===== src/rtl/button_event_decoder.sv =====
// ============================================================================
// Module   : button_event_decoder
// Purpose  : Turns a debounced button level into press / release / click /
//            long-press / auto-repeat pulses plus a held level.
//            Optional macro BUTTON_REPEAT_EN enables the auto-repeat pulse.
// Revision : 1.0 - initial release
// ============================================================================
// Note: "release" and "repeat" are language keywords, so those two outputs
// are exposed as release_event and repeat_event.
`default_nettype none

module button_event_decoder #(
    parameter int LONG_CYCLES   = 27000000,
    parameter int REPEAT_CYCLES = 6750000,
    parameter int CNT_WIDTH     = 25
) (
    input  logic clock,
    input  logic reset_n,
    input  logic clean,
    output logic press,
    output logic release_event,
    output logic click,
    output logic long_press,
    output logic repeat_event,
    output logic held
);

    localparam logic [1:0] c_st_lockout = 2'd0;
    localparam logic [1:0] c_st_idle    = 2'd1;
    localparam logic [1:0] c_st_pressed = 2'd2;
    localparam logic [1:0] c_st_long    = 2'd3;

    localparam logic [CNT_WIDTH-1:0] c_cnt_one   = CNT_WIDTH'(1);
    localparam logic [CNT_WIDTH-1:0] c_long_last = CNT_WIDTH'(LONG_CYCLES - 1);

    // Elaboration-time sanity checks on the configuration
    if (LONG_CYCLES < 2) begin : g_chk_long_min
        $error("button_event_decoder: LONG_CYCLES must be >= 2");
    end
    if (REPEAT_CYCLES < 1) begin : g_chk_repeat_min
        $error("button_event_decoder: REPEAT_CYCLES must be >= 1");
    end
    if (((64'(LONG_CYCLES) - 64'd1) >> CNT_WIDTH) != 64'd0) begin : g_chk_long_fit
        $error("button_event_decoder: CNT_WIDTH too small for LONG_CYCLES");
    end

    logic [1:0]           r_state;
    logic [CNT_WIDTH-1:0] r_count;

`ifdef BUTTON_REPEAT_EN
    localparam logic [CNT_WIDTH-1:0] c_repeat_last = CNT_WIDTH'(REPEAT_CYCLES - 1);

    if (((64'(REPEAT_CYCLES) - 64'd1) >> CNT_WIDTH) != 64'd0) begin : g_chk_repeat_fit
        $error("button_event_decoder: CNT_WIDTH too small for REPEAT_CYCLES");
    end
`else
    assign repeat_event = 1'b0;
`endif

    always_ff @(posedge clock or negedge reset_n) begin
        if (!reset_n) begin
            r_state       <= c_st_lockout;
            r_count       <= '0;
            press         <= 1'b0;
            release_event <= 1'b0;
            click         <= 1'b0;
            long_press    <= 1'b0;
`ifdef BUTTON_REPEAT_EN
            repeat_event  <= 1'b0;
`endif
            held          <= 1'b0;
        end else begin
            press         <= 1'b0;
            release_event <= 1'b0;
            click         <= 1'b0;
            long_press    <= 1'b0;
`ifdef BUTTON_REPEAT_EN
            repeat_event  <= 1'b0;
`endif
            case (r_state)
                // A button still held when reset ends must be let go first
                c_st_lockout: begin
                    if (!clean) begin
                        r_state <= c_st_idle;
                    end
                end

                c_st_idle: begin
                    if (clean) begin
                        press   <= 1'b1;
                        held    <= 1'b1;
                        r_count <= '0;
                        r_state <= c_st_pressed;
                    end
                end

                // Release is tested first so it wins over a coincident long_press
                c_st_pressed: begin
                    if (!clean) begin
                        release_event <= 1'b1;
                        click         <= 1'b1;
                        held          <= 1'b0;
                        r_state       <= c_st_idle;
                    end else if (r_count == c_long_last) begin
                        long_press <= 1'b1;
                        r_count    <= '0;
                        r_state    <= c_st_long;
                    end else begin
                        r_count <= r_count + c_cnt_one;
                    end
                end

                c_st_long: begin
                    if (!clean) begin
                        release_event <= 1'b1;
                        held          <= 1'b0;
                        r_state       <= c_st_idle;
                    end else begin
`ifdef BUTTON_REPEAT_EN
                        if (r_count == c_repeat_last) begin
                            repeat_event <= 1'b1;
                            r_count      <= '0;
                        end else begin
                            r_count <= r_count + c_cnt_one;
                        end
`else
                        r_count <= '0;
`endif
                    end
                end

                default: begin
                    r_state <= c_st_lockout;
                    held    <= 1'b0;
                end
            endcase
        end
    end

endmodule

`default_nettype wire

===== config.mk =====
export PLATFORM = ihp-sg13g2
export DESIGN_NAME = button_event_decoder
export DESIGN_NICKNAME = d
export VERILOG_FILES = /design/src/rtl/button_event_decoder.sv
export SDC_FILE = /design/constraint.sdc
export NUM_CORES = 1
export LEC_CHECK = 0
export CAP_MARGIN = 20
export CORE_ASPECT_RATIO = 1.1
export CORE_MARGIN = 24
export CORE_UTILIZATION = 33
export DETAILED_ROUTE_END_ITERATION = 8
export DONT_BUFFER_PORTS = 1
export SETUP_SLACK_MARGIN = 0.15
export SLEW_MARGIN = 20
export SYNTH_ARGS = -nofsm -noshare
export SYNTH_HDL_FRONTEND = slang
export SYNTH_SLANG_ARGS = --single-unit

===== constraint.sdc =====
create_clock -name clock -period 3.7 [get_ports clock]
set_input_delay 0.555 -clock clock [delete_from_list [all_inputs] [get_ports clock]]
set_output_delay 0.555 -clock clock [all_outputs]
set_load 0.02 [all_outputs]

==> results.sh, run 1 <==
export IMPL_tritoncts="built"
export IMPL_tapCellCount=0
export IMPL_net_count_of_the_mapped_netlist=170
export IMPL_crit_slowest_cell="sg13g2_nand4_1"
export IMPL_htreeDepth=3
export IMPL_critical_path_max_fanout=8
export IMPL_post_synth_top_area_fraction_pct=54.75
export IMPL_fanout_violations=0
export IMPL_maximum_clock_insertion_buffer_count=2
export IMPL_avgSynthCellArea_um2=17.14
export IMPL_p_leak_nw=347.9
export IMPL_finish_net_count=180
export IMPL_synth_ff_latch_count=32
export IMPL_grt_max_degree=33
export IMPL_reg2reg_from="r_count[4]$_DFFE_PN0P_"
export IMPL_syn_cell_area_um2=2863
export IMPL_buffers_inverters_on_critical_path=1
export IMPL_max_cap_viol_count=0
export IMPL_routedWlPerCell_um=23.27
export IMPL_drc=0
export IMPL_cp_top_family="simple AND/OR/NAND/NOR gates"
export IMPL_dieArea_um2=19930
export IMPL_tns_ns=0
export IMPL_synthTopCellsByCount="sg13g2_dfrbpq_1, sg13g2_nor2_1, sg13g2_nand2_1"
export IMPL_cts_buffers_inserted=9
export IMPL_post_synth_top_area_cell="sg13g2_dfrbpq_1"
export IMPL_yosys_warnings=1
export IMPL_seq_area_frac_synth_pct=54.75
export IMPL_floorplan_die_height_um=145.7
export IMPL_cts_sinks=32
export IMPL_worstSkewPairLatency_ns=0.22
export IMPL_post_route_min_period_ns=1.981
export IMPL_first_global_vias=1098
export IMPL_min_path_type="register to register"
export IMPL_worstPathCellList="nand4_1 > nor4_2 > nand4_1 > o21ai_1 > buf_1 > nor2_1"
export IMPL_final_setup_skew_ns=0.005921
export IMPL_grt_total_usage_pct=2.978
export IMPL_cts_root_buffer="sg13g2_buf_4"
export IMPL_drtPass1Iterations=4
export IMPL_crit_path_end_kind="register"
export IMPL_p_r_area_growth_vs_syn_pct=3.802
export IMPL_ioPinCount=9
export IMPL_post_route_cells_drive_above_1_share_pct=5.714
export IMPL_timing_critical_path_required_ns=3.80
export IMPL_wirelength_um=4072
export IMPL_startpoint="r_count[4]$_DFFE_PN0P_"
export IMPL_predominant_post_synthesis_flop_cell="sg13g2_dfrbpq_1"
export IMPL_die_x_extent_um=136.8
export IMPL_post_cts_resized_instances=0
export IMPL_starting_drt_drc_count=41
export IMPL_max_clock_freq_mhz=504.9
export IMPL_worst_path_largest_cell_delay_ns=0.45
export IMPL_post_synth_num_cell_types=23
export IMPL_hold_start="r_count[17]$_DFFE_PN0P_"
export IMPL_worstPathArrival_ns=2.08
export IMPL_post_route_period_util_pct=53.53
export IMPL_grt_overflow_total=0
export IMPL_critical_path_startpoint_type="register"
export IMPL_number_of_antenna_violations_at_the_first_check_in_global_routing=0
export IMPL_globalplace_congestion=0.4614
export IMPL_total_power_mw=0.6680
export IMPL_status="finished, final reports clean"
export IMPL_setup_repair_after_global_routing_missed_its_margin="no"
export IMPL_setup_violations_final=0
export IMPL_critical_path_class="register to register"
export IMPL_grt_first_pass_wirelength_um=6523
export IMPL_floorplan_initialDensity_pct=34.12
export IMPL_dr_total_vias=1098
export IMPL_hold_buffers=0
export IMPL_antenna_cells=0
export IMPL_slew_limit_headroom_pct=79.48
export IMPL_vdd_ir_drop_max_mv=0.9179
export IMPL_rows=25
export IMPL_coreArea_um2=8392
export IMPL_dp_hpwl_um=3018
export IMPL_final_max_slew_violation_count=0
export IMPL_place_port_buffers=0
export IMPL_worst_setup_hold_path_clk_slew_ns=0.03
export IMPL_hold_violations=0
export IMPL_path_common_cell="sg13g2_nand4_1"
export IMPL_actual_slew_at_the_worst_max_slew_pin_ns=0.5145
export IMPL_power_density_of_the_placed_cells_nw_per_um2=224.8
export IMPL_post_cts_setup_driven_buffer_insertion_count=0
export IMPL_avgViaCountPerCell=6.274
export IMPL_antenna_violating_nets_post_route=0
export IMPL_synth_most_common_cell="sg13g2_dfrbpq_1"
export IMPL_cell_count_after_synthesis=167
export IMPL_biggest_area_contributors_in_the_synthesized_netlist="sg13g2_dfrbpq_1, sg13g2_nor2_1, sg13g2_xor2_1"
[per-stage QoR]
step	setup slack [ns]	area, µm²	hold WS, ns	utilization, %	instances
global placement	1.888	2841	0.3223	33.86	166
CTS	1.719	2972	0.3356	35.42	175
detailed placement	1.718	2841	0.3252	33.86	166
global route	1.459	2972	0.3576	35.42	175
finish	1.719	2972	0.3297	35.42	175
floorplan	2.236	2863	0.2812	-	167
[state kept, by name, indices dropped and copies added, names as in the netlist]
| name | cells |
|---|---|
| held | 1 |
| r_count | 25 |
| release_event | 1 |
| long_press | 1 |
| press | 1 |
| click | 1 |
| r_state | 2 |
[tightest hold or removal path, cell delays in order, from the launching register on]
cell	delay, ns
sg13g2_dfrbpq_1	0.20
sg13g2_nand4_1	0.05
sg13g2_nand2_1	0.04
[layer usage]
metal,routed length (µm),GRT usage [%]
Metal5,0,0
Metal4,83,0
Metal3,1733,4.314
Metal2,2256,8.048
[layout by cell type, fill, tap and decap left out, drive strengths merged]
cell / instances
a21o: 1
a21oi: 2
a22oi: 2
and2: 5
and4: 2
buf: 12
dfrbpq: 32
inv: 7
mux2: 1
nand2: 17
nand2b: 1
nand3: 9
nand4: 11
nor2: 30
nor2b: 4
nor3: 8
nor4: 5
o21ai: 5
tielo: 1
xnor2: 5
xor2: 15
[where the power goes]
part | switching (mW) | internal [mW]
registers | 0.00907 | 0.480
clock network | 0.0735 | 0.0885
logic | 0.0104 | 0.00574
total | 0.0930 | 0.575
[layout make-up]
type                            instances  area [µm²]
Timing Repair Buffer                    3       21.77
Clock buffer                            9       130.6
Multi-Input combinational cell        123        1207
Fill cell                             536        5420
Sequential cell                        32        1568
Inverter                                7       38.10
Tie cell                                1       7.258
[final timing paths]
path / end / slack, ns / depth (start not counted)
min in group asynchronous: r_count[1]$_DFFE_PN0P_ / 0.43 / 0
max: r_count[7]$_DFFE_PN0P_ / 1.72 / 6
min reg2reg: r_count[17]$_DFFE_PN0P_ / 0.33 / 2
min: r_count[17]$_DFFE_PN0P_ / 0.33 / 2
max reg2reg: r_count[7]$_DFFE_PN0P_ / 1.72 / 6
max in group asynchronous: r_count[23]$_DFFE_PN0P_ / 3.23 / 0
[logic make-up (layout without fill, tap and decap cells)]
family,after synthesis,in the layout,share of synthesized area (%)
AO/OA/AOI/OAI,10,10,3.420
XOR/XNOR,20,20,10.14
buffers and inverters,11,19,2.852
flip-flops,32,32,54.75
multiplexers,1,1,0.6337
other,1,1,0.2535
AND/OR/NAND/NOR,92,92,27.95
(Power assumes the default switching activity.)
==> run 2: changes to the inputs <==
Settings changed: ABC_AREA set to 1.
Clock period 3.7 ns to 1.92 ns, I/O delays scaled along.
==> run 2 against run 1 <==
Against the previous run: synthesized area shrank 3.0%; sequential power grew 96%; register-to-register slack lost 1.2 ns; hold slack lost 0.21 ns; first-iteration DRC count grew 34%; non-clock buffer count shrank 3; combinational power grew to 2.7 times the previous value; wire length grew 0.56%; design area shrank 2.4%; synthesized cell count grew 9.0%; critical endpoint is now r_count[21]$_DFFE_PN0P_.
==> results.sh, run 2 <==
export IMPL_hold_buffers=0
export IMPL_worstPathCellList="nand3_1 > nor2_2 > nand4_1 > nor3_2 > nand2_2 > nor2_2 > nand2_1 > nand2_1 > nor2b_2"
export IMPL_tapCellCount=0
export IMPL_slew_limit_headroom_pct=91.22
export IMPL_wl_metal4_um=85
export IMPL_post_cts_resized_instances=0
export IMPL_die_x_extent_um=135.5
export IMPL_setup_violations_final=0
export IMPL_power_share_sequential_pct=72.7
export IMPL_power_switching_mw=0.1915
export IMPL_floorplan_die_height_um=144.2
export IMPL_reg2regPathDepth=9
export IMPL_setup_repair_after_global_routing_missed_its_margin="no"
export IMPL_worstSkewPairLatency_ns=0.22
export IMPL_post_route_min_period_ns=1.436
export IMPL_htreeDepth=3
export IMPL_avgViaCountPerCell=6.105
export IMPL_grt_overflow_total=0
export IMPL_actual_slew_at_the_worst_max_slew_pin_ns=0.2202
export IMPL_metal2_length_um=2191
export IMPL_post_synth_top_area_fraction_pct=56.43
export IMPL_reg_top3="r_count x25, r_state x2"
export IMPL_highest_signal_layer="Metal4"
export IMPL_post_synth_top_area_cell="sg13g2_dfrbpq_1"
export IMPL_worst_setup_hold_path_clk_slew_ns=0.04
export IMPL_drc=0
export IMPL_critical_path_class="register to register"
export IMPL_grt_total_usage_pct=3.187
export IMPL_top_register="r_count"
export IMPL_number_of_antenna_violations_at_the_first_check_in_global_routing=0
export IMPL_timing_critical_path_required_ns=2.02
export IMPL_clkPwrFrac_pct=24.0
export IMPL_antenna_violating_nets_post_route=0
export IMPL_starting_drt_drc_count=55
export IMPL_biggest_area_contributors_in_the_synthesized_netlist="sg13g2_dfrbpq_1, sg13g2_nor2_1, sg13g2_nor3_1"
export IMPL_grt_max_degree=33
export IMPL_yosys_warnings=1
export IMPL_max_cap_viol_count=0
export IMPL_mostFrequentLayoutCells="sg13g2_dfrbpq_1, sg13g2_nor2_1, sg13g2_inv_1"
export IMPL_dieArea_um2=19540
export IMPL_first_global_vias=1154
export IMPL_post_synth_num_cell_types=24
export IMPL_max_clock_freq_mhz=696.5
export IMPL_fanout_violations=0
export IMPL_vdd_ir_drop_max_mv=3.604
export IMPL_switching_portion_of_total_power_pct=14.52
export IMPL_min_path_type="primary input to register"
export IMPL_status="finished, final reports clean"
export IMPL_routedWlPerCell_um=21.55
export IMPL_worstPathArrival_ns=1.54
export IMPL_crit_path_end_kind="register"
export IMPL_drtPass1Iterations=4
export IMPL_worstReg2RegEnd="r_count[21]$_DFFE_PN0P_"
export IMPL_net_count_of_the_mapped_netlist=185
export IMPL_cts_sinks=32
export IMPL_seq_area_frac_synth_pct=56.43
export IMPL_avgSynthCellArea_um2=15.26
export IMPL_crit_path_end="r_count[21]$_DFFE_PN0P_"
export IMPL_grt_first_pass_wirelength_um=6811
export IMPL_synthTopCellsByCount="sg13g2_dfrbpq_1, sg13g2_nor2_1, sg13g2_inv_1"
export IMPL_coreArea_um2=7925
export IMPL_p_leak_nw=321.6
export IMPL_power_density_of_the_placed_cells_nw_per_um2=454.4
export IMPL_reg2reg_from="r_count[3]$_DFFE_PN0P_"
export IMPL_cts_root_buffer="sg13g2_buf_4"
export IMPL_critical_path_max_fanout=6
export IMPL_cts_buffers_inserted=9
export IMPL_comb_power_share_pct=3.3
export IMPL_finish_net_count=195
export IMPL_cell_count_after_synthesis=182
export IMPL_dp_hpwl_um=2990
export IMPL_maximum_clock_insertion_buffer_count=2
export IMPL_antenna_cells=0
export IMPL_post_route_cells_drive_above_1_share_pct=8.421
export IMPL_tns_ns=0
export IMPL_p_r_area_growth_vs_syn_pct=4.442
export IMPL_internal_power_mw=1.126
export IMPL_dr_total_vias=1160
export IMPL_synth_most_common_cell="sg13g2_dfrbpq_1"
export IMPL_floorplan_initialDensity_pct=35.05
export IMPL_tritoncts="built"
export IMPL_wirelength_um=4095
export IMPL_synth_ff_latch_count=32
export IMPL_place_port_buffers=0
export IMPL_crit_slowest_cell="sg13g2_nand4_1"
export IMPL_predominant_post_synthesis_flop_cell="sg13g2_dfrbpq_1"
export IMPL_max_reg_flops=25
export IMPL_hold_slack_ns=0.1205
export IMPL_post_cts_setup_driven_buffer_insertion_count=0
export IMPL_final_setup_skew_ns=0.004921
export IMPL_most_common_cell_after_layout_fill_and_taps_aside="sg13g2_dfrbpq_1"
export IMPL_timing_reg2reg_setup_slack_ns=0.48
export IMPL_hold_violations=0
export IMPL_rows=24
export IMPL_startpoint="r_count[3]$_DFFE_PN0P_"
export IMPL_globalplace_congestion=0.4422
export IMPL_syn_cell_area_um2=2778
export IMPL_critical_path_startpoint_type="register"
export IMPL_final_max_slew_violation_count=0
export IMPL_metal3_wirelength_um=1818
export IMPL_post_route_period_util_pct=74.78
export IMPL_worst_path_largest_cell_delay_ns=0.22
export IMPL_ioPinCount=9
export IMPL_num_fill_cells=506
-- run 2: changes by cell type after synthesis, sizes merged, moves of 4 or more --
cell	before	now
nand2	17	23
nor4	5	1
nor3	8	19
a21oi	2	13
xor2	15	0
nand4	11	3
xnor2	5	1
inv	7	27
-- run 2: cell type report --
cell class | instances | area [µm²] | area share [%]
Tie cell | 1 | 7.258 | 0.2502
Clock buffer | 9 | 130.6 | 4.503
Sequential cell | 32 | 1568 | 54.03
Inverter | 27 | 148.8 | 5.128
Multi-Input combinational cell | 121 | 1047 | 36.09
-- run 2: critical path: cells and delay by family, from the launching register on --
| family | cells | cell delay (ns) |
|---|---|---|
| and+or+nand+nor | 9 | 1.12 |
| DFF | 1 | 0.20 |
-- run 2: logic make-up after synthesis --
group                     after synthesis  share of synthesized area, %
and+or+nand+nor                        99                         30.11
DFF                                    32                         56.43
buffers and inverters                  28                         5.617
AOI/OAI and AO/OA                      21                         7.054
xor gates and xnor gates                1                        0.5225
other                                   1                        0.2613
-- run 2: routing by layer --
metal | vias up | track usage (%)
Metal2 | 510 | 7.553
Metal3 | 19 | 5.306
Metal1 | 631 | -
Metal4 | 0 | 0.09072
Metal5 | - | 0
-- run 2: how the worst min path moves through the flow --
| stage | slack, ns | depth (start not counted) | end | start |
|---|---|---|---|---|
| CTS | 0.11 | 1 | click$_DFF_PN0_ | clean |
| global route | 0.10 | 1 | click$_DFF_PN0_ | clean |
| finish | 0.12 | 1 | click$_DFF_PN0_ | clean |
| global placement | 0.27 | 1 | press$_DFF_PN0_ | r_state[1]$_DFFE_PN0P_ |
| floorplan | 0.25 | 1 | press$_DFF_PN0_ | r_state[1]$_DFFE_PN0P_ |
| detailed placement | 0.28 | 1 | press$_DFF_PN0_ | r_state[1]$_DFFE_PN0P_ |
-- run 2: power by group through the flow --
| stage | logic [mW] | clock network, mW | registers [mW] |
|---|---|---|---|
| 2_1_floorplan | 0.0346 | 0 | 0.965 |
| 3_3_place_gp | 0.0435 | 0 | 0.968 |
| 3_5_place_dp | 0.0453 | 0 | 0.968 |
| 4_1_cts | 0.0453 | 0.323 | 0.959 |
| 5_1_grt | 0.0508 | 0.351 | 0.960 |
| 6_report | 0.0441 | 0.316 | 0.958 |
-- run 2: through the flow --
stage / area, µm² / total power [mW] / worst slack (ns) / instances / utilization, %
after floorplan: 2778 / 0.9992 / 0.6238 / 182 / -
after global routing: 2901 / 1.362 / 0.2675 / 190 / 36.61
after detailed placement: 2771 / 1.013 / 0.4590 / 181 / 34.96
final: 2901 / 1.318 / 0.4843 / 190 / 36.61
after CTS: 2901 / 1.327 / 0.4654 / 190 / 36.61
after global placement: 2771 / 1.011 / 0.5008 / 181 / 34.96
==> run 3: changes to the inputs <==
Clock period 1.92 ns to 1.4 ns, I/O delays scaled along.
==> run 3 against run 2 <==
Against the previous run: final cell count grew 5.8%; global-route usage rose by 0.056 points; via count grew 3.2%; flip-flop and latch count unchanged; sequential share of layout area fell by 2.0 points; setup slack lost 0.34 ns; utilization increased by 1.6 points; design area increased by 4.3%; wire length increased by 5.0%; hold slack got worse by 0.079 ns; largest power group unchanged.
==> results.sh, run 3 (synthesized netlist as in run 2, its figures left out) <==
export IMPL_metal3_wirelength_um=1803
export IMPL_coreArea_um2=7925
export IMPL_worstPathArrival_ns=1.36
export IMPL_post_route_period_util_pct=90.01
export IMPL_finish_net_count=206
export IMPL_hold_start="clean"
export IMPL_rows=24
export IMPL_ioPinCount=9
export IMPL_avgViaCountPerCell=5.955
export IMPL_post_place_cell_area_um2=2807
export IMPL_timing_critical_path_required_ns=1.50
export IMPL_maximum_clock_insertion_buffer_count=2
export IMPL_worst_setup_hold_path_clk_slew_ns=0.04
export IMPL_grt_max_degree=33
export IMPL_cts_sinks=32
export IMPL_status="finished, final reports clean"
export IMPL_antenna_violating_nets_post_route=0
export IMPL_hold_buffers=0
export IMPL_most_common_cell_after_layout_fill_and_taps_aside="sg13g2_dfrbpq_1"
export IMPL_routedWlPerCell_um=21.40
export IMPL_grt_total_usage_pct=3.244
export IMPL_number_of_antenna_violations_at_the_first_check_in_global_routing=0
export IMPL_setup_violations_final=0
export IMPL_wl_metal4_um=70
export IMPL_tritoncts="built"
export IMPL_critical_path_max_fanout=6
export IMPL_die_x_extent_um=135.5
export IMPL_dr_total_vias=1197
export IMPL_startpoint="r_count[4]$_DFFE_PN0P_"
export IMPL_globalplace_congestion=0.4477
export IMPL_cts_root_buffer="sg13g2_buf_4"
export IMPL_actual_slew_at_the_worst_max_slew_pin_ns=0.1900
export IMPL_grt_first_pass_wirelength_um=7012
export IMPL_setup_repair_after_global_routing_missed_its_margin="yes"
export IMPL_vdd_ir_drop_max_mv=3.130
export IMPL_max_clock_freq_mhz=793.6
export IMPL_grt_overflow_total=0
export IMPL_antenna_cells=0
export IMPL_mostFrequentLayoutCells="sg13g2_dfrbpq_1, sg13g2_nor2_1, sg13g2_inv_1"
export IMPL_reg2reg_from="r_count[4]$_DFFE_PN0P_"
export IMPL_power_density_of_the_placed_cells_nw_per_um2=603.1
export IMPL_final_area_um2=3026
export IMPL_dieArea_um2=19540
export IMPL_tapCellCount=0
export IMPL_max_reg_flops=25
export IMPL_place_port_buffers=0
export IMPL_metal2_length_um=2426
export IMPL_floorplan_initialDensity_pct=35.05
export IMPL_htreeDepth=3
export IMPL_fanout_violations=0
export IMPL_drc=0
export IMPL_drtPass1Iterations=4
export IMPL_hold_slack_ns=0.04160
export IMPL_top_register="r_count"
export IMPL_critical_path_startpoint_type="register"
export IMPL_p_leak_nw=313.5
export IMPL_crit_path_end_kind="register"
export IMPL_post_route_min_period_ns=1.260
export IMPL_stdcell_count=201
export IMPL_final_max_slew_violation_count=0
export IMPL_finish_utilization_pct=38.19
export IMPL_cts_buffers_inserted=9
export IMPL_floorplan_die_height_um=144.2
export IMPL_hold_violations=0
export IMPL_wirelength_um=4301
export IMPL_min_path_type="primary input to register"
export IMPL_tns_ns=0
export IMPL_dp_hpwl_um=3177
export IMPL_first_global_vias=1210
export IMPL_reg_top3="r_count x25, r_state x2"
export IMPL_p_r_area_growth_vs_syn_pct=8.948
export IMPL_slew_limit_headroom_pct=92.42
export IMPL_final_setup_skew_ns=0.002662
export IMPL_starting_drt_drc_count=41
export IMPL_max_cap_viol_count=0
export IMPL_post_route_cells_drive_above_1_share_pct=14.43
export IMPL_worstSkewPairLatency_ns=0.22
export IMPL_critical_path_class="register to register"
export IMPL_numPlacedInstances=186
[run 3: changes by cell type in the layout (fill, tap and decap cells not counted), moves of 2 or more]
cell,before,now
sg13g2_nand2_2,1,3
sg13g2_nor3_2,1,3
sg13g2_nand2_1,22,20
sg13g2_nor2_1,29,27
sg13g2_dfrbpq_1,32,28
sg13g2_nor3_1,18,16
sg13g2_nor2_2,2,4
sg13g2_buf_1,0,10
sg13g2_dfrbpq_2,0,4
[run 3: cell type report]
class | instances | area, µm²
clock buffers | 9 | 130.6
fillers | 512 | 4899
inverters | 27 | 150.6
multi-input cells | 121 | 1081
flip-flops and latches | 32 | 1575
tie cells | 1 | 7.258
repair buffers | 11 | 81.65
[run 3: metrics by stage]
| step | power, mW | setup WS (ns) |
|---|---|---|
| after global routing | 1.889 | 0.01462 |
| after floorplan | 1.370 | 0.1668 |
| after global placement | 1.389 | 0.1398 |
| final | 1.825 | 0.1399 |
| after CTS | 1.831 | 0.1414 |
| after detailed placement | 1.392 | 0.1559 |
[run 3: path summary, 6_finish.rpt]
path / end / slack, ns / depth (start not counted)
max: r_count[24]$_DFFE_PN0P_ / 0.14 / 9
min: click$_DFF_PN0_ / 0.04 / 1
max reg2reg: r_count[24]$_DFFE_PN0P_ / 0.14 / 9
min reg2reg: press$_DFF_PN0_ / 0.27 / 1
max in group asynchronous: r_count[17]$_DFFE_PN0P_ / 1.28 / 0
min in group asynchronous: r_count[2]$_DFFE_PN0P_ / 0.09 / 0
[run 3: per-layer routing]
metal | GRT usage [%] | part of all wire (%) | vias to the layer above
Metal5 | 0 | 0 | -
Metal4 | 0 | 1.6 | 0
Metal3 | 5.029 | 42 | 14
Metal2 | 8.233 | 56 | 529
Metal1 | - | - | 654
[run 3: repair_timing]
action | in CTS | in global routing
pin swaps | 0 | 6
setup endpoints to repair | 1 | 17
resized for setup | 0 | 13
setup buffers | 0 | 6
cloned | 0 | 0
[run 3: worst max-delay path, cell delays in order (launching register included)]
cell and delay (ns):
sg13g2_dfrbpq_1 0.18, sg13g2_nand3_1 0.12, sg13g2_nor2_2 0.12, sg13g2_nand4_1 0.17, sg13g2_nor3_2 0.12, sg13g2_nand2_2 0.08
sg13g2_nor2_2 0.13, sg13g2_buf_1 0.11, sg13g2_a21oi_2 0.05, sg13g2_nor2_1 0.05
[run 3: power by group]
group | switching [mW] | internal [mW]
clock | 0.206 | 0.234
combinational | 0.0427 | 0.0211
sequential | 0.0236 | 1.30
total | 0.273 | 1.55
